## src/rtl/mem_port_arbiter_if.sv

```systemverilog
// Bundle of the fetch, load/store and memory-side signals of mem_port_arbiter.
// slave: the arbiter's view. master: the requester/memory environment's view.
interface mem_port_arbiter_if;
  // Fetch requester
  logic        i_if_req;
  logic [31:0] i_if_addr;
  logic        o_if_ack;
  logic        o_if_rvalid;
  logic [31:0] o_if_rdata;
  logic        o_pc_hold;
  // Load/store requester
  logic        i_d_req;
  logic [31:0] i_d_addr;
  logic        i_d_wen;
  logic [31:0] i_d_wdata;
  logic [3:0]  i_d_wmask;
  logic        o_d_ack;
  logic        o_d_rvalid;
  logic [31:0] o_d_rdata;
  // Memory
  logic        o_mem_req;
  logic [31:0] o_mem_addr;
  logic        o_mem_wen;
  logic [31:0] o_mem_wdata;
  logic [3:0]  o_mem_wmask;
  logic        i_mem_gnt;
  logic        i_mem_rvalid;
  logic [31:0] i_mem_rdata;
  // Status
  logic        o_err;
  logic [31:0] o_perf_if_stall;
  logic [31:0] o_perf_d_grants;

  modport slave (
    input  i_if_req, i_if_addr,
    output o_if_ack, o_if_rvalid, o_if_rdata, o_pc_hold,
    input  i_d_req, i_d_addr, i_d_wen, i_d_wdata, i_d_wmask,
    output o_d_ack, o_d_rvalid, o_d_rdata,
    output o_mem_req, o_mem_addr, o_mem_wen, o_mem_wdata, o_mem_wmask,
    input  i_mem_gnt, i_mem_rvalid, i_mem_rdata,
    output o_err, o_perf_if_stall, o_perf_d_grants
  );

  modport master (
    output i_if_req, i_if_addr,
    input  o_if_ack, o_if_rvalid, o_if_rdata, o_pc_hold,
    output i_d_req, i_d_addr, i_d_wen, i_d_wdata, i_d_wmask,
    input  o_d_ack, o_d_rvalid, o_d_rdata,
    input  o_mem_req, o_mem_addr, o_mem_wen, o_mem_wdata, o_mem_wmask,
    output i_mem_gnt, i_mem_rvalid, i_mem_rdata,
    input  o_err, o_perf_if_stall, o_perf_d_grants
  );
endinterface

```

## src/rtl/mem_port_arbiter.sv

```systemverilog
// Shares one single-ported, variable-latency memory between instruction fetch
// and load/store, one outstanding access at a time, data-over-fetch priority
// with a bounded data streak, and a response timeout.
// Optional performance counters are built when MEM_ARB_PERF_EN is defined.
module mem_port_arbiter #(
  parameter int unsigned DATA_MAX_CONSEC = 4,
  parameter int unsigned TIMEOUT         = 255,
  parameter logic [31:0] ERR_DATA        = 32'h00000013
) (
  input logic               i_clk,
  input logic               i_rst_n,
  mem_port_arbiter_if.slave bus
);

  localparam int unsigned CONSEC_W = 4;
  localparam int unsigned TO_W     = (TIMEOUT > 1) ? $clog2(TIMEOUT + 1) : 1;

  typedef enum logic [1:0] {IDLE = 2'd0, REQ = 2'd1, RSP = 2'd2} state_t;

  typedef struct packed {
    logic [31:0] addr;
    logic        wen;
    logic [31:0] wdata;
    logic [3:0]  wmask;
  } mem_cmd_t;

  state_t              state_q, state_d;
  logic                owner_d_q, owner_d_d;   // 1 = load/store owns the access
  logic [CONSEC_W-1:0] consec_q, consec_d;
  logic [TO_W-1:0]     tmo_q, tmo_d;
  mem_cmd_t            cmd_q, cmd_d;

  logic        arb_en, data_win, starve;
  logic        if_ack, d_ack, rsp_done, timeout_hit;
  logic        if_rvalid, d_rvalid, pc_hold;
  logic [31:0] rsp_data;

  // Fetch is forced through once the data streak reaches its bound
  assign starve   = bus.i_if_req && (consec_q == CONSEC_W'(DATA_MAX_CONSEC));
  assign data_win = bus.i_d_req && !starve;

  // Next-state, arbitration and command latch
  always_comb begin
    state_d     = state_q;
    owner_d_d   = owner_d_q;
    consec_d    = consec_q;
    tmo_d       = tmo_q;
    cmd_d       = cmd_q;
    arb_en      = 1'b0;
    if_ack      = 1'b0;
    d_ack       = 1'b0;
    rsp_done    = 1'b0;
    timeout_hit = 1'b0;

    case (state_q)
      IDLE: arb_en = 1'b1;
      REQ: begin
        if (bus.i_mem_gnt) begin
          state_d = RSP;
          tmo_d   = '0;
        end
      end
      RSP: begin
        if (bus.i_mem_rvalid) begin
          rsp_done = 1'b1;
          arb_en   = 1'b1;
          state_d  = IDLE;
        end else if ((TIMEOUT != 0) && (tmo_q == TO_W'(TIMEOUT - 32'd1))) begin
          timeout_hit = 1'b1;
          state_d     = IDLE;
        end else begin
          tmo_d = tmo_q + TO_W'(1);
        end
      end
      default: state_d = IDLE;
    endcase

    if (arb_en) begin
      if (data_win) begin
        d_ack     = 1'b1;
        state_d   = REQ;
        owner_d_d = 1'b1;
        cmd_d     = '{addr: bus.i_d_addr, wen: bus.i_d_wen,
                      wdata: bus.i_d_wdata, wmask: bus.i_d_wmask};
        if (!bus.i_if_req) begin
          consec_d = '0;
        end else if (consec_q != CONSEC_W'(DATA_MAX_CONSEC)) begin
          consec_d = consec_q + CONSEC_W'(1);
        end
      end else if (bus.i_if_req) begin
        if_ack    = 1'b1;
        state_d   = REQ;
        owner_d_d = 1'b0;
        consec_d  = '0;
        cmd_d     = '{addr: bus.i_if_addr, wen: 1'b0, wdata: 32'd0, wmask: 4'd0};
      end
    end
  end

  // State and command registers; reset abandons any in-flight access
  always_ff @(posedge i_clk or negedge i_rst_n) begin
    if (!i_rst_n) begin
      state_q   <= IDLE;
      owner_d_q <= 1'b0;
      consec_q  <= '0;
      tmo_q     <= '0;
      cmd_q     <= '0;
    end else begin
      state_q   <= state_d;
      owner_d_q <= owner_d_d;
      consec_q  <= consec_d;
      tmo_q     <= tmo_d;
      cmd_q     <= cmd_d;
    end
  end

  assign rsp_data  = timeout_hit ? ERR_DATA : bus.i_mem_rdata;
  assign if_rvalid = (rsp_done || timeout_hit) && !owner_d_q;
  assign d_rvalid  = (rsp_done || timeout_hit) && owner_d_q;
  assign pc_hold   = bus.i_if_req && !if_rvalid;

  assign bus.o_if_ack    = if_ack;
  assign bus.o_if_rvalid = if_rvalid;
  assign bus.o_if_rdata  = if_rvalid ? rsp_data : 32'd0;
  assign bus.o_pc_hold   = pc_hold;
  assign bus.o_d_ack     = d_ack;
  assign bus.o_d_rvalid  = d_rvalid;
  assign bus.o_d_rdata   = d_rvalid ? rsp_data : 32'd0;
  assign bus.o_mem_req   = (state_q == REQ);
  assign bus.o_mem_addr  = cmd_q.addr;
  assign bus.o_mem_wen   = cmd_q.wen;
  assign bus.o_mem_wdata = cmd_q.wdata;
  assign bus.o_mem_wmask = cmd_q.wmask;
  assign bus.o_err       = timeout_hit;

`ifdef MEM_ARB_PERF_EN
  logic [31:0] perf_stall_q, perf_dg_q;

  // Fetch stall cycles and data grants, wrapping modulo 2^32
  always_ff @(posedge i_clk or negedge i_rst_n) begin
    if (!i_rst_n) begin
      perf_stall_q <= 32'd0;
      perf_dg_q    <= 32'd0;
    end else begin
      if (pc_hold) perf_stall_q <= perf_stall_q + 32'd1;
      if (d_ack)   perf_dg_q    <= perf_dg_q + 32'd1;
    end
  end

  assign bus.o_perf_if_stall = perf_stall_q;
  assign bus.o_perf_d_grants = perf_dg_q;
`else
  assign bus.o_perf_if_stall = 32'd0;
  assign bus.o_perf_d_grants = 32'd0;
`endif

endmodule

```

## src/flat_wrapper.sv

```systemverilog
// flat-port wrapper written by rule: the top's interface ports become plain ports
module mem_port_arbiter_flat 
#(
  parameter int unsigned DATA_MAX_CONSEC = 4,
  parameter int unsigned TIMEOUT         = 255,
  parameter logic [31:0] ERR_DATA        = 32'h00000013
)
  (i_clk, i_rst_n, bus_i_if_req, bus_i_if_addr, bus_o_if_ack, bus_o_if_rvalid, bus_o_if_rdata, bus_o_pc_hold, bus_i_d_req, bus_i_d_addr, bus_i_d_wen, bus_i_d_wdata, bus_i_d_wmask, bus_o_d_ack, bus_o_d_rvalid, bus_o_d_rdata, bus_o_mem_req, bus_o_mem_addr, bus_o_mem_wen, bus_o_mem_wdata, bus_o_mem_wmask, bus_i_mem_gnt, bus_i_mem_rvalid, bus_i_mem_rdata, bus_o_err, bus_o_perf_if_stall, bus_o_perf_d_grants);
  mem_port_arbiter_if bus_i ();
  input logic i_clk;
  input logic i_rst_n;
  input wire logic [$bits(bus_i.i_if_req)-1:0] bus_i_if_req;
  input wire logic [$bits(bus_i.i_if_addr)-1:0] bus_i_if_addr;
  output wire logic [$bits(bus_i.o_if_ack)-1:0] bus_o_if_ack;
  output wire logic [$bits(bus_i.o_if_rvalid)-1:0] bus_o_if_rvalid;
  output wire logic [$bits(bus_i.o_if_rdata)-1:0] bus_o_if_rdata;
  output wire logic [$bits(bus_i.o_pc_hold)-1:0] bus_o_pc_hold;
  input wire logic [$bits(bus_i.i_d_req)-1:0] bus_i_d_req;
  input wire logic [$bits(bus_i.i_d_addr)-1:0] bus_i_d_addr;
  input wire logic [$bits(bus_i.i_d_wen)-1:0] bus_i_d_wen;
  input wire logic [$bits(bus_i.i_d_wdata)-1:0] bus_i_d_wdata;
  input wire logic [$bits(bus_i.i_d_wmask)-1:0] bus_i_d_wmask;
  output wire logic [$bits(bus_i.o_d_ack)-1:0] bus_o_d_ack;
  output wire logic [$bits(bus_i.o_d_rvalid)-1:0] bus_o_d_rvalid;
  output wire logic [$bits(bus_i.o_d_rdata)-1:0] bus_o_d_rdata;
  output wire logic [$bits(bus_i.o_mem_req)-1:0] bus_o_mem_req;
  output wire logic [$bits(bus_i.o_mem_addr)-1:0] bus_o_mem_addr;
  output wire logic [$bits(bus_i.o_mem_wen)-1:0] bus_o_mem_wen;
  output wire logic [$bits(bus_i.o_mem_wdata)-1:0] bus_o_mem_wdata;
  output wire logic [$bits(bus_i.o_mem_wmask)-1:0] bus_o_mem_wmask;
  input wire logic [$bits(bus_i.i_mem_gnt)-1:0] bus_i_mem_gnt;
  input wire logic [$bits(bus_i.i_mem_rvalid)-1:0] bus_i_mem_rvalid;
  input wire logic [$bits(bus_i.i_mem_rdata)-1:0] bus_i_mem_rdata;
  output wire logic [$bits(bus_i.o_err)-1:0] bus_o_err;
  output wire logic [$bits(bus_i.o_perf_if_stall)-1:0] bus_o_perf_if_stall;
  output wire logic [$bits(bus_i.o_perf_d_grants)-1:0] bus_o_perf_d_grants;
  assign bus_i.i_if_req = bus_i_if_req;
  assign bus_i.i_if_addr = bus_i_if_addr;
  assign bus_o_if_ack = bus_i.o_if_ack;
  assign bus_o_if_rvalid = bus_i.o_if_rvalid;
  assign bus_o_if_rdata = bus_i.o_if_rdata;
  assign bus_o_pc_hold = bus_i.o_pc_hold;
  assign bus_i.i_d_req = bus_i_d_req;
  assign bus_i.i_d_addr = bus_i_d_addr;
  assign bus_i.i_d_wen = bus_i_d_wen;
  assign bus_i.i_d_wdata = bus_i_d_wdata;
  assign bus_i.i_d_wmask = bus_i_d_wmask;
  assign bus_o_d_ack = bus_i.o_d_ack;
  assign bus_o_d_rvalid = bus_i.o_d_rvalid;
  assign bus_o_d_rdata = bus_i.o_d_rdata;
  assign bus_o_mem_req = bus_i.o_mem_req;
  assign bus_o_mem_addr = bus_i.o_mem_addr;
  assign bus_o_mem_wen = bus_i.o_mem_wen;
  assign bus_o_mem_wdata = bus_i.o_mem_wdata;
  assign bus_o_mem_wmask = bus_i.o_mem_wmask;
  assign bus_i.i_mem_gnt = bus_i_mem_gnt;
  assign bus_i.i_mem_rvalid = bus_i_mem_rvalid;
  assign bus_i.i_mem_rdata = bus_i_mem_rdata;
  assign bus_o_err = bus_i.o_err;
  assign bus_o_perf_if_stall = bus_i.o_perf_if_stall;
  assign bus_o_perf_d_grants = bus_i.o_perf_d_grants;
  mem_port_arbiter #(.DATA_MAX_CONSEC(DATA_MAX_CONSEC), .TIMEOUT(TIMEOUT), .ERR_DATA(ERR_DATA)) u_core (.i_clk(i_clk), .i_rst_n(i_rst_n), .bus(bus_i));
endmodule
```

## config.mk

```make
export PLATFORM = asap7
export DESIGN_NAME = mem_port_arbiter_flat
export DESIGN_NICKNAME = d
export VERILOG_FILES = /design/src/rtl/mem_port_arbiter_if.sv /design/src/rtl/mem_port_arbiter.sv /design/src/flat_wrapper.sv
export SDC_FILE = /design/constraint.sdc
export NUM_CORES = 1
export LEC_CHECK = 0
export ABC_AREA = 1
export BUFFER_PORTS_ARGS = -buffer_cell BUFx2_ASAP7_75t_R
export CORE_MARGIN = 2
export CORE_UTILIZATION = 48
export CORNER = WC
export DETAILED_ROUTE_END_ITERATION = 16
export GPL_TIMING_DRIVEN = 0
export HOLD_SLACK_MARGIN = 12.0
export PLACE_DENSITY = 0.83
export SLEW_MARGIN = 20
export SYNTH_ARGS = -nofsm -noshare
export SYNTH_HDL_FRONTEND = slang
export SYNTH_SLANG_ARGS = --single-unit
```

## constraint.sdc

```tcl
# times in ps, capacitances in fF
create_clock -name i_clk -period 470 [get_ports i_clk]
set_input_delay 47 -clock i_clk [delete_from_list [all_inputs] [get_ports i_clk]]
set_output_delay 47 -clock i_clk [all_outputs]
set_load 0.5 [all_outputs]
```

== After elaboration in Yosys (flattened, before gate mapping) ==
Index checks and enable logic that the tools add are counted.

* Register bits: 84
* Bits in latches: 0
* RAM bits: 0
* Memory bits (read-only): 0
* Input port bits: 139
* Output and inout port bits: 204
* Memories kept: 0

* Add/subtract/negate cells: 2
* Multipliers: 0
* Div/mod/pow operators: 0
* Order comparisons: 0
* Equality and inequality tests: 9
* Shift operators: 0
* Muxes and demuxes: 33
* Bitwise operators: 0
* Reductions and logical operators: 15

{| class="wikitable"
|+ Operators with widths
! operator !! number
|-
| 69-bit two-way mux || 2
|-
| 32-bit two-way mux || 3
|-
| 8-bit two-way mux || 3
|-
| 4-bit two-way mux || 4
|-
| 8-bit one-hot mux with 2 select lines || 1
|-
| 1-bit two-way mux || 12
|-
| 2-bit two-way mux || 6
|-
| 8-bit by 1-bit adder with 8-bit output, second input constant || 1
|-
| 8-bit equality test, second input constant || 1
|-
| 2-bit one-hot mux with 3 select lines || 1
|-
| 1-bit logical AND || 5
|-
| 4-bit by 1-bit adder with 4-bit output, second input constant || 1
|-
| 4-bit by 3-bit equality test with 1-bit output, second input constant || 1
|-
| 2-bit != test, second input constant || 2
|-
| 4-bit by 3-bit != test with 1-bit output, second input constant || 1
|-
| 4-bit AND reduction || 1
|-
| 2-bit nonzero test || 2
|-
| 1-bit zero test || 3
|-
| 3-bit != test, second input constant || 1
|-
| 3-bit AND reduction || 1
|-
| 2-bit by 1-bit equality test with 1-bit output, second input constant || 1
|-
| 2-bit equality test, second input constant || 1
|-
| 2-bit zero test || 1
|-
| 2-bit by 1-bit != test with 1-bit output, second input constant || 1
|-
| other kinds (3) || 3
|}

== Depth between registers and ports, before layout ==
Gate-level depths: netlist of the first run.

* Depth after elaboration: 8
* Depth in mapped cells: 9
* Depth with buffers taken out: 7

== Worst setup path after synthesis of the first run ==
OpenSTA, ideal clock, no wires.

* Path kind: reg-to-reg
* Start: reg u_core.consec_q[0]
* End: reg u_core.cmd_q (netlist bit u_core.bus.o_mem_wdata[26])
* Library setup time: 33.8 ps
* Data arrival time: 352.3 ps
* Required time: 436.2 ps
* Slack: 83.9 ps
* Cell stages (with the launch flop): 10
* Clock period less this slack: 386.1 ps
* Cells stage by stage: DFFASRHQNx1 NAND2x2 NOR2x1 AOI21x1 BUFx6f NAND2x2 INVx3 BUFx12f BUFx12f AO21x2

* Cells in the longest elaborated chain, start to end: 6

{| class="wikitable"
|+ RTL lines
! element !! RTL line !! text
|-
| start, declared || mem_port_arbiter.sv:29 || <nowiki>logic [CONSEC_W-1:0] consec_q, consec_d;</nowiki>
|-
| start signal, assigned || mem_port_arbiter.sv:111 || <nowiki>consec_q <= consec_d;</nowiki>
|-
| 4-bit by 3-bit equality test with 1-bit output * || mem_port_arbiter.sv:39 || <nowiki>assign starve = bus.i_if_req && (consec_q == CONSEC_W'(DATA_MAX_CONSEC));</nowiki>
|-
| 1-bit logical AND * || mem_port_arbiter.sv:39 ||
|-
| 1-bit zero test * || mem_port_arbiter.sv:40 || <nowiki>assign data_win = bus.i_d_req && !starve;</nowiki>
|-
| 1-bit logical AND * || mem_port_arbiter.sv:40 ||
|-
| 2-bit nonzero test (no source line) || - ||
|-
| 2-bit AND reduction (no source line) || - ||
|-
| end signal, assigned || mem_port_arbiter.sv:113 || <nowiki>cmd_q <= cmd_d;</nowiki>
|-
| end, declared || mem_port_arbiter.sv:31 || <nowiki>mem_cmd_t cmd_q, cmd_d;</nowiki>
|}

Mark *: on every way between the ends. The rest lies on a longest branch, timed or not.
A chain may end at the register's enable or synchronous reset.

== Worst setup path after layout of the first run ==
* Start: reg u_core.state_q[1]
* End: out bus_o_if_rdata[0]

* Cells in the longest elaborated chain, start to end: 5

{| class="wikitable"
|+ RTL lines
! element !! RTL line !! text
|-
| start, declared || mem_port_arbiter.sv:27 || <nowiki>state_t state_q, state_d;</nowiki>
|-
| start signal, assigned || mem_port_arbiter.sv:109 || <nowiki>state_q <= state_d;</nowiki>
|-
| 2-bit equality test * || mem_port_arbiter.sv:55 || <nowiki>case (state_q)</nowiki>
|-
| 1-bit two-way mux || mem_port_arbiter.sv:55 ||
|-
| 1-bit logical OR || mem_port_arbiter.sv:118 || <nowiki>assign if_rvalid = (rsp_done || timeout_hit) && !owner_d_q;</nowiki>
|-
| 1-bit logical AND || mem_port_arbiter.sv:118 ||
|-
| 32-bit two-way mux * || mem_port_arbiter.sv:124 || <nowiki>assign bus.o_if_rdata = if_rvalid ? rsp_data : 32'd0;</nowiki>
|-
| end, declared || flat_wrapper.sv:16 || <nowiki>output wire logic [$bits(bus_i.o_if_rdata)-1:0] bus_o_if_rdata;</nowiki>
|}

Marked as above.

==> results.sh, run 1 <==
export IMPL_path_max_fanout=4
export IMPL_dp_hpwl_mm=2.222
export IMPL_min_path_cells=4
export IMPL_die_w_um=17.43
export IMPL_route_detailed_drc=0
export IMPL_avgSynthCellArea_sq_um=0.1158
export IMPL_vias=8665
export IMPL_wirelength_m2_um=892
export IMPL_worstPathRequired_ps=423
export IMPL_ff2ff_path_depth=10
export IMPL_pwr_density_cell_mw_per_mm2=7198
export IMPL_yosysTopAreaCell="DFFASRHQNx1"
export IMPL_drive_above_1_share=0.4542
export IMPL_setup_viol_count_final=6
export IMPL_fin_setup_tns_ps=-25.15
export IMPL_initialDrtViolationCount=112
export IMPL_finalClockSkew_ps=6.934
export IMPL_finalHoldViolations=0
export IMPL_p_comb_frac=0.570
export IMPL_cts_sinks=84
export IMPL_crit_path_end_kind="output pin"
export IMPL_setup_ws_ps=-5.188
export IMPL_stdcell_count=1474
export IMPL_max_slew_margin=0.4888
export IMPL_cts_root_buffer="BUFx4"
export IMPL_ys_ff_latch=84
export IMPL_die_h_um=17.43
export IMPL_layout_nets=1510
export IMPL_drt_first_pass_iters=3
export IMPL_wl_m4_um=431
export IMPL_cts_buffers=9
export IMPL_p_seq_frac=0.320
export IMPL_violations="negative setup slack"
export IMPL_globalplace_congestion=0.5556
export IMPL_dieArea_sq_um=303.9
export IMPL_cts_tree="built"
export IMPL_path_class="reg -> out"
export IMPL_ant_nets=0
export IMPL_n_antenna_cell=0
export IMPL_start_util=0.4908
export IMPL_synth_seq_area_share=0.3677
export IMPL_areaGrowthSynthToFinish_pct=54.41
export IMPL_status="finished, violations left"
export IMPL_period_needed_ps=475.2
export IMPL_synth_area_sq_um=86.61
export IMPL_wl_m3_mm=1.394
export IMPL_grt_pass1_wl_mm=4.415
export IMPL_core_sq_um=176.5
export IMPL_power_switching_uw=400.3
export IMPL_p_int_uw=560.8
export IMPL_cap_violations=0
export IMPL_tightest_slew_ps=163.6
export IMPL_dp_cells=1272
export IMPL_n_fill_cell=877
export IMPL_fin_crit_sh=1.011
export IMPL_clk_latency_ps=97
export IMPL_yosysTopAreaCellShare=0.3677
export IMPL_gr_total_overflow=0
export IMPL_slew_viol_final=0
export IMPL_hp_start="bus_i_if_req"
export IMPL_timing_fmax_mhz=2104
export IMPL_switching_share=0.4158
export IMPL_cts_htree_levels=3
export IMPL_synth_top_flop_cell="DFFASRHQNx1"
export IMPL_p_clk_frac=0.110
export IMPL_vdd_ir_drop_max_mv=3.039
export IMPL_rsz0062_at_grt="yes"
export IMPL_num_rows=49
export IMPL_vias_per_cell=5.879
export IMPL_grt_max_degree=37
export IMPL_start_kind="register"
export IMPL_worstPathArrival_ps=428
export IMPL_min_path_type="in -> reg"
export IMPL_drt_wl_total_mm=2.903
export IMPL_drt_wirelength_per_cell_um=1.969
export IMPL_synthMostInstantiatedCell="INVx1"
export IMPL_ios=343
export IMPL_r2r_start="u_core.consec_q[1]"
export IMPL_cts_path_max_buffers=2
export IMPL_clkTransAtPathRegs_ps=41
export IMPL_synth_area_leaders="DFFASRHQNx1, NOR2x1, NAND2x1"
export IMPL_fin_util=0.7578
export IMPL_startpoint="u_core.state_q[1]"
export IMPL_syn_inst=748
export IMPL_grt_usage=0.1133
export IMPL_yosys_top_cells_count="INVx1, NOR2x1, BUFx2"
export IMPL_ys_async_sr_fraction=1.000
export IMPL_io_buffers=278
export IMPL_yosys_warnings=1
export IMPL_cellLeakagePower_nw=1539
export IMPL_synth_cell_type_count=28
export IMPL_grt_pass1_vias=8299
[worst max-delay path: stages, from the launching register on]
cell,delay [ps]
DFFASRHQNx1,106
BUFx3,42
NOR2x2,29
AND3x1,44
AND2x4,40
NOR2x2,21
NOR2x1,19
BUFx3,29
[layer usage]
metal / vias to the layer above / share of wire / global-route usage
M1: 3343 / - / -
M2: 4409 / 0.31 / 0.2113
M3: 730 / 0.48 / 0.2351
M4: 183 / 0.15 / 0.06296
M5: 0 / 0.063 / 0.04410
M6: 0 / 0 / 0
M7: - / 0 / 0
[per-stage QoR]
stage	area (sq um)	setup WS [ps]	total power, mW	hold WS (ps)
final	133.7	-5.188	0.9626	17.41
after global routing	133.7	-28.15	1.003	14.27
after CTS	131.5	-13.93	0.9416	12.46
after detailed placement	116.8	32.37	0.8011	55.22
after global placement	116.1	37.63	0.7947	81.72
after floorplan	92.99	83.91	0.6404	18.75
[cell usage in the layout, fill, tap and decap left out, types with 3 or more instances in the layout]
cell type      n
BUFx3         27
AO21x1        35
AOI21x1       40
AND4x1        59
NOR3x1         4
AO21x2         9
TIELOx1       64
TIEHIx1       84
BUFx4          9
NOR2x2         5
BUFx4f         4
INVx5          3
NAND2x2        4
AND2x2         3
NOR2x1        90
NAND2x1       81
DFFASRHQNx1   84
INVx2          6
OAI21x1       52
BUFx12f        3
INVx1        151
BUFx6f         4
BUFx2        534
[registers in the layout, indices dropped and copies added, names as in the netlist]
signal	flops
u_core.tmo_q	8
u_core.bus.o_mem_wmask	4
u_core.bus.o_mem_wdata	32
u_core.state_q	2
u_core.bus.o_mem_addr	32
u_core.consec_q	4
u_core.owner_d_q	1
u_core.bus.o_mem_wen	1
[final cells by class]
type / count / area, sq um / area share
multi-input combinational: 393 / 39.47 / 0.2951
timing repair buffer: 467 / 34.95 / 0.2613
sequential: 84 / 31.84 / 0.2381
buffer: 108 / 8.938 / 0.06683
inverter: 160 / 7.217 / 0.05397
tie: 148 / 6.474 / 0.04841
tap: 98 / 2.858 / 0.02137
clock buffer: 10 / 1.123 / 0.008395
clock inverter: 6 / 0.8602 / 0.006433
[cell families after synthesis]
kind of cell	after synthesis	share of synthesized area
AO/OA/AOI/OAI	140	0.1769
XOR/XNOR	2	0.003704
buffers and inverters	269	0.1816
flip-flops	84	0.3677
other	2	0.001010
AND/OR/NAND/NOR	251	0.2690
[timing repair]
| item | CTS | global route |
|---|---|---|
| hold buffers | 142 | 2 |
| pin swaps | 10 | 10 |
| hold endpoints to repair | 154 | 7 |
| resized for setup | 24 | 27 |
| setup buffers | 28 | 15 |
| endpoints found under the setup margin | 68 | 68 |
[path summary, 6_finish.rpt]
path	to	slack, ps
worst max-delay path	bus_o_if_rdata[0]	-5
worst min-delay path	u_core.consec_q[0]	17
worst max register to register	u_core.bus.o_mem_wdata[21]	21
worst min register to register	u_core.bus.o_mem_addr[9]	102
max in group asynchronous	u_core.bus.o_mem_wdata[26]	372
min in group asynchronous	u_core.bus.o_mem_addr[26]	40
[power groups by stage]
stage	clock network [mW]	logic [mW]	registers, mW
after global routing	0.113	0.578	0.312
final	0.106	0.549	0.308
after detailed placement	0	0.485	0.316
after CTS	0.107	0.527	0.308
after global placement	0	0.479	0.316
after floorplan	0	0.329	0.311
No activity file was read; power rests on OpenSTA's default activity.
==> run 2: changes to the inputs <==
- PLACE_DENSITY: 0.83 -> 0.9
==> run 2 against run 1 <==
Effect of this change:
- the run still ends with negative setup slack unresolved
- sequential cell count is the same
- global-route usage hardly changed
- utilization fell by 0.32 points
- die area is the same
- non-clock buffer count is 1 higher
- clock power fell by 5%
- largest power group unchanged
==> results.sh, run 2 (same netlist as run 1, synthesis figures left out) <==
export IMPL_status="finished, violations left"
export IMPL_violations="negative setup slack"
export IMPL_holdWs_ps=22.67
export IMPL_dp_cells=1272
export IMPL_crit_path_top_delay_cell="DFFASRHQNx1"
export IMPL_grt_max_degree=41
export IMPL_vdd_ir_drop_max_mv=2.829
export IMPL_finalClockSkew_ps=7.162
export IMPL_cts_path_max_buffers=2
export IMPL_num_rows=49
export IMPL_grt_pass1_wl_mm=4.394
export IMPL_path_class="reg -> out"
export IMPL_cts_root_buffer="BUFx4"
export IMPL_dieArea_sq_um=303.9
export IMPL_final_common_cell="BUFx2"
export IMPL_cts_buffers=9
export IMPL_gr_total_overflow=0
export IMPL_setup_viol_count_final=17
export IMPL_cts_sinks=84
export IMPL_rsz0062_at_grt="yes"
export IMPL_p_comb_frac=0.568
export IMPL_initialDrtViolationCount=130
export IMPL_path_cells="NOR2x1 > BUFx6f > BUFx2 > AND4x1 > BUFx2"
export IMPL_drt_wl_total_mm=2.952
export IMPL_slew_viol_final=0
export IMPL_clk_latency_ps=95
export IMPL_core_sq_um=176.5
export IMPL_max_slew_margin=0.4696
export IMPL_path_max_fanout=10
export IMPL_fin_util=0.7546
export IMPL_finalHoldViolations=0
export IMPL_drive_above_1_share=0.4539
export IMPL_die_h_um=17.43
export IMPL_drt_first_pass_iters=4
export IMPL_pwr_density_cell_mw_per_mm2=7137
export IMPL_fin_crit_sh=1.020
export IMPL_power_uw=950.3
export IMPL_grt_usage=0.1129
export IMPL_slowest_delay_ps=118
export IMPL_min_path_type="in -> reg"
export IMPL_cts_tree="built"
export IMPL_dp_hpwl_mm=2.243
export IMPL_switching_share=0.4177
export IMPL_tightest_slew_ps=169.7
export IMPL_crit_path_end_kind="output pin"
export IMPL_crit_path_frequent_cell="BUFx2"
export IMPL_n_antenna_cell=0
export IMPL_route_detailed_drc=0
export IMPL_final_cell_mix="BUFx2, INVx1, NOR2x1"
export IMPL_vias_per_cell=5.913
export IMPL_period_needed_ps=479.4
export IMPL_grt_pass1_vias=8367
export IMPL_globalplace_congestion=0.5522
export IMPL_design_area_sq_um=133.2
export IMPL_power_switching_uw=397.0
export IMPL_worstPathRequired_ps=423
export IMPL_cellLeakagePower_nw=1514
export IMPL_die_w_um=17.43
export IMPL_cts_htree_levels=3
export IMPL_worstPathArrival_ps=432
export IMPL_stdcell_count=1475
export IMPL_drt_wirelength_per_cell_um=2.001
export IMPL_areaGrowthSynthToFinish_pct=53.75
export IMPL_setup_ws_ps=-9.408
export IMPL_p_seq_frac=0.326
export IMPL_placed_area_sq_um=116.8
export IMPL_io_buffers=278
export IMPL_ios=343
export IMPL_start_kind="register"
export IMPL_start_util=0.4908
export IMPL_ant_nets=0
export IMPL_clkTransAtPathRegs_ps=40
export IMPL_timing_fmax_mhz=2086
export IMPL_p_int_uw=551.9
export IMPL_cap_violations=0
export IMPL_vias=8721
export IMPL_p_clk_frac=0.106
export IMPL_layout_nets=1511
[run 2: layout make-up]
cell class	instances	area [sq um]
Buffer	108	8.675
Clock buffer	10	1.094
Sequential cell	84	31.84
Fill cell	866	43.30
Tap cell	98	2.858
Clock inverter	6	0.7873
Tie cell	148	6.474
Multi-Input combinational cell	393	39.35
Timing Repair Buffer	468	34.88
Inverter	160	7.203
[run 2: final timing paths]
kind / start / depth (start not counted) / endpoint / slack, ps
max reg2reg: u_core.consec_q[1] / 10 / u_core.bus.o_mem_wdata[6] / 18
max: u_core.state_q[1] / 5 / bus_o_if_rdata[14] / -9
max in group asynchronous: i_rst_n / 5 / u_core.state_q[0] / 331
min: bus_i_if_addr[25] / 6 / u_core.bus.o_mem_addr[25] / 23
min reg2reg: u_core.bus.o_mem_addr[17] / 3 / u_core.bus.o_mem_addr[17] / 101
min in group asynchronous: i_rst_n / 4 / u_core.bus.o_mem_wdata[28] / 25
[run 2: layer usage]
| metal | up-vias | wire length [um] | global-route usage | share of wire |
|---|---|---|---|---|
| M1 | 3345 | - | - | - |
| M2 | 4426 | 874 | 0.2096 | 0.30 |
| M3 | 763 | 1481 | 0.2430 | 0.50 |
| M4 | 185 | 419 | 0.05677 | 0.14 |
| M5 | 2 | 174 | 0.03959 | 0.059 |
| M6 | 0 | 1 | 0 | 0.00034 |
| M7 | - | 0 | 0 | 0 |
[run 2: timing repair]
item	CTS	global route
setup buffers	27	18
endpoints found under the hold margin	154	1
setup endpoints to repair	67	66
pin swaps	13	16
resized for setup	16	19
hold buffers	142	1
cloned	0	0
[run 2: critical path: cells and delay by family, from the launching register on]
| kind | cells | cell delay, ps |
|---|---|---|
| buffers and inverters | 3 | 123 |
| flip-flops | 1 | 118 |
| AND/OR/NAND/NOR | 2 | 96 |
[run 2: power by group through the flow]
stage          sequential [mW]  combinational [mW]  clock (mW)
6_report                 0.310               0.540       0.101
2_1_floorplan            0.311               0.329           0
4_1_cts                  0.309               0.526       0.102
3_5_place_dp             0.318               0.485           0
3_3_place_gp             0.316               0.477           0
5_1_grt                  0.314               0.567       0.107
[run 2: stage by stage]
step                      setup WS, ps  setup TNS, ps
after floorplan                  83.91              0
after global placement           40.51              0
after detailed placement         36.41              0
after CTS                       -10.07         -91.63
after global routing            -30.83          -1091
final                           -9.408         -64.54
==> run 3: changes to the inputs <==
==> constraint.sdc (replaced) <==
# times in ps, capacitances in fF
create_clock -name i_clk -period 470 [get_ports i_clk]
set_input_delay 23.5 -clock i_clk [delete_from_list [all_inputs] [get_ports i_clk]]
set_output_delay 23.5 -clock i_clk [all_outputs]
set_load 0.5 [all_outputs]
==> run 3 against run 2 <==
Effect of this change:
- the run now ends clean
- total power rose by 9.3%
- clock power barely moved
- via count rose by 7.1%
- die area did not move
- utilization rose by 4.2 points
- cell count rose by 6.8%
- sequential share of layout area fell by 1.3 points
- worst setup slack improved by 18 ps
- count of clock-buffer cells in the layout did not move
- highest routed layer is now M7
==> results.sh, run 3 (same netlist as run 1, synthesis figures left out) <==
export IMPL_cts_root_buffer="BUFx4"
export IMPL_power_mw=1.039
export IMPL_rrSetupSlack_ps=14
export IMPL_n_fill_cell=797
export IMPL_wirelength_m2_um=911
export IMPL_final_cell_mix="BUFx2, INVx1, NOR2x1"
export IMPL_path_max_fanout=4
export IMPL_tightest_slew_ps=167.9
export IMPL_n_antenna_cell=0
export IMPL_start_kind="register"
export IMPL_ant_nets=0
export IMPL_fin_setup_tns_ps=0
export IMPL_drt_wl_total_mm=3.254
export IMPL_crit_path_end_kind="output pin"
export IMPL_gr_total_overflow=0
export IMPL_clkTransAtPathRegs_ps=41
export IMPL_cts_tree="built"
export IMPL_dieArea_sq_um=303.9
export IMPL_route_detailed_drc=0
export IMPL_slowest_delay_ps=117
export IMPL_vias=9337
export IMPL_r2r_start="u_core.consec_q[1]"
export IMPL_die_w_um=17.43
export IMPL_cellLeakagePower_nw=1619
export IMPL_path_class="reg -> out"
export IMPL_vias_per_cell=5.928
export IMPL_max_slew_margin=0.4753
export IMPL_die_h_um=17.43
export IMPL_path_cells="BUFx3 > NOR2x2 > AND3x1 > AND2x4 > NOR2x2 > NOR2x1 > BUFx3"
export IMPL_core_sq_um=176.5
export IMPL_wl_m3_mm=1.642
export IMPL_dp_hpwl_mm=2.243
export IMPL_slew_viol_final=0
export IMPL_stdcell_count=1575
export IMPL_wl_m4_um=476
export IMPL_fin_crit_sh=0.9808
export IMPL_finalHoldViolations=0
export IMPL_setup_viol_count_final=0
export IMPL_worstPathRequired_ps=447
export IMPL_timing_fmax_mhz=2169
export IMPL_r2r_end="u_core.bus.o_mem_addr[30]"
export IMPL_num_rows=49
export IMPL_grt_pass1_vias=9053
export IMPL_ios=343
export IMPL_cap_violations=0
export IMPL_worstPathArrival_ps=437
export IMPL_pwr_density_cell_mw_per_mm2=7393
export IMPL_cts_buffers=9
export IMPL_ff2ff_path_depth=9
export IMPL_rsz0062_at_grt="yes"
export IMPL_start_util=0.4908
export IMPL_dp_cells=1272
export IMPL_cpLargestDelayFamily="simple AND/OR/NAND/NOR gates"
export IMPL_holdWs_ps=23.95
export IMPL_drt_first_pass_iters=4
export IMPL_grt_pass1_wl_mm=4.827
export IMPL_drt_wirelength_per_cell_um=2.066
export IMPL_vdd_ir_drop_max_mv=3.228
export IMPL_finalClockSkew_ps=6.844
export IMPL_clk_latency_ps=96
export IMPL_min_path_type="in -> async"
export IMPL_cts_path_max_buffers=2
export IMPL_cts_htree_levels=3
export IMPL_crit_path_top_delay_cell="DFFASRHQNx1"
export IMPL_final_common_cell="BUFx2"
export IMPL_period_needed_ps=461.0
export IMPL_path_buf_inv=2
export IMPL_grt_max_degree=41
export IMPL_io_buffers=278
export IMPL_initialDrtViolationCount=187
export IMPL_globalplace_congestion=0.5522
export IMPL_grt_usage=0.1245
export IMPL_layout_nets=1611
export IMPL_areaGrowthSynthToFinish_pct=62.27
export IMPL_drive_above_1_share=0.4929
export IMPL_cts_sinks=84
export IMPL_status="finished clean"
[run 3: per-layer routing]
metal  GRT usage  vias up  share of wire
M1             -     3545              -
M2        0.2242     4741           0.28
M3        0.2719      833           0.50
M4       0.05935      208           0.15
M5       0.04756        6          0.065
M6     0.0002041        4        0.00031
M7      0.003015        -         0.0028
[run 3: what timing repair did]
action                                  CTS  global route
hold buffers                            246             1
gates resized for setup                   4            27
pin swaps                                 5            14
endpoints found under the setup margin   66            42
hold endpoints to repair                158             1
setup buffers                            19            22
[run 3: through the flow]
stage / util / instance area (sq um) / setup WS (ps)
6_report: 0.7964 / 140.5 / 9.040
2_1_floorplan: - / 92.99 / 83.91
5_1_grt: 0.7964 / 140.5 / -6.917
3_3_place_gp: 0.6580 / 116.1 / 60.14
3_5_place_dp: 0.6619 / 116.8 / 56.78
4_1_cts: 0.7833 / 138.2 / 1.272
[run 3: area by class of cell]
cell class	count	area, sq um	share of cell area
sequential	84	31.84	0.2266
buffer	108	8.646	0.06152
multi-input combinational	393	39.58	0.2817
clock inverter	6	0.7873	0.005602
timing repair buffer	568	42.08	0.2994
tie	148	6.474	0.04606
tap	98	2.858	0.02033
inverter	160	7.173	0.05104
clock buffer	10	1.094	0.007781
[run 3: worst min-delay path, cell delays in order]
cell and delay, ps:
BUFx2 19, BUFx2 23, BUFx2 23, BUFx5 27, BUFx2 56
[run 3: worst max path at each step]
stage                                   from                    endpoint  slack (ps)  depth (start not counted)
after CTS                  u_core.state_q[1]                 bus_o_d_ack           1                          7
after global placement    u_core.consec_q[0]  u_core.bus.o_mem_wdata[28]          60                          9
after global routing       u_core.state_q[1]               bus_o_pc_hold          -7                          7
final                      u_core.state_q[1]           bus_o_if_rdata[1]           9                          7
after detailed placement  u_core.consec_q[0]  u_core.bus.o_mem_wdata[28]          57                          9
after floorplan           u_core.consec_q[0]  u_core.bus.o_mem_wdata[26]          84                          9
[run 3: report_power, final]
group / switching (mW) / internal, mW / leakage [nW]
Sequential: 0.0451 / 0.266 / 198
Combinational: 0.318 / 0.306 / 1390
Clock: 0.0625 / 0.0388 / 27.6
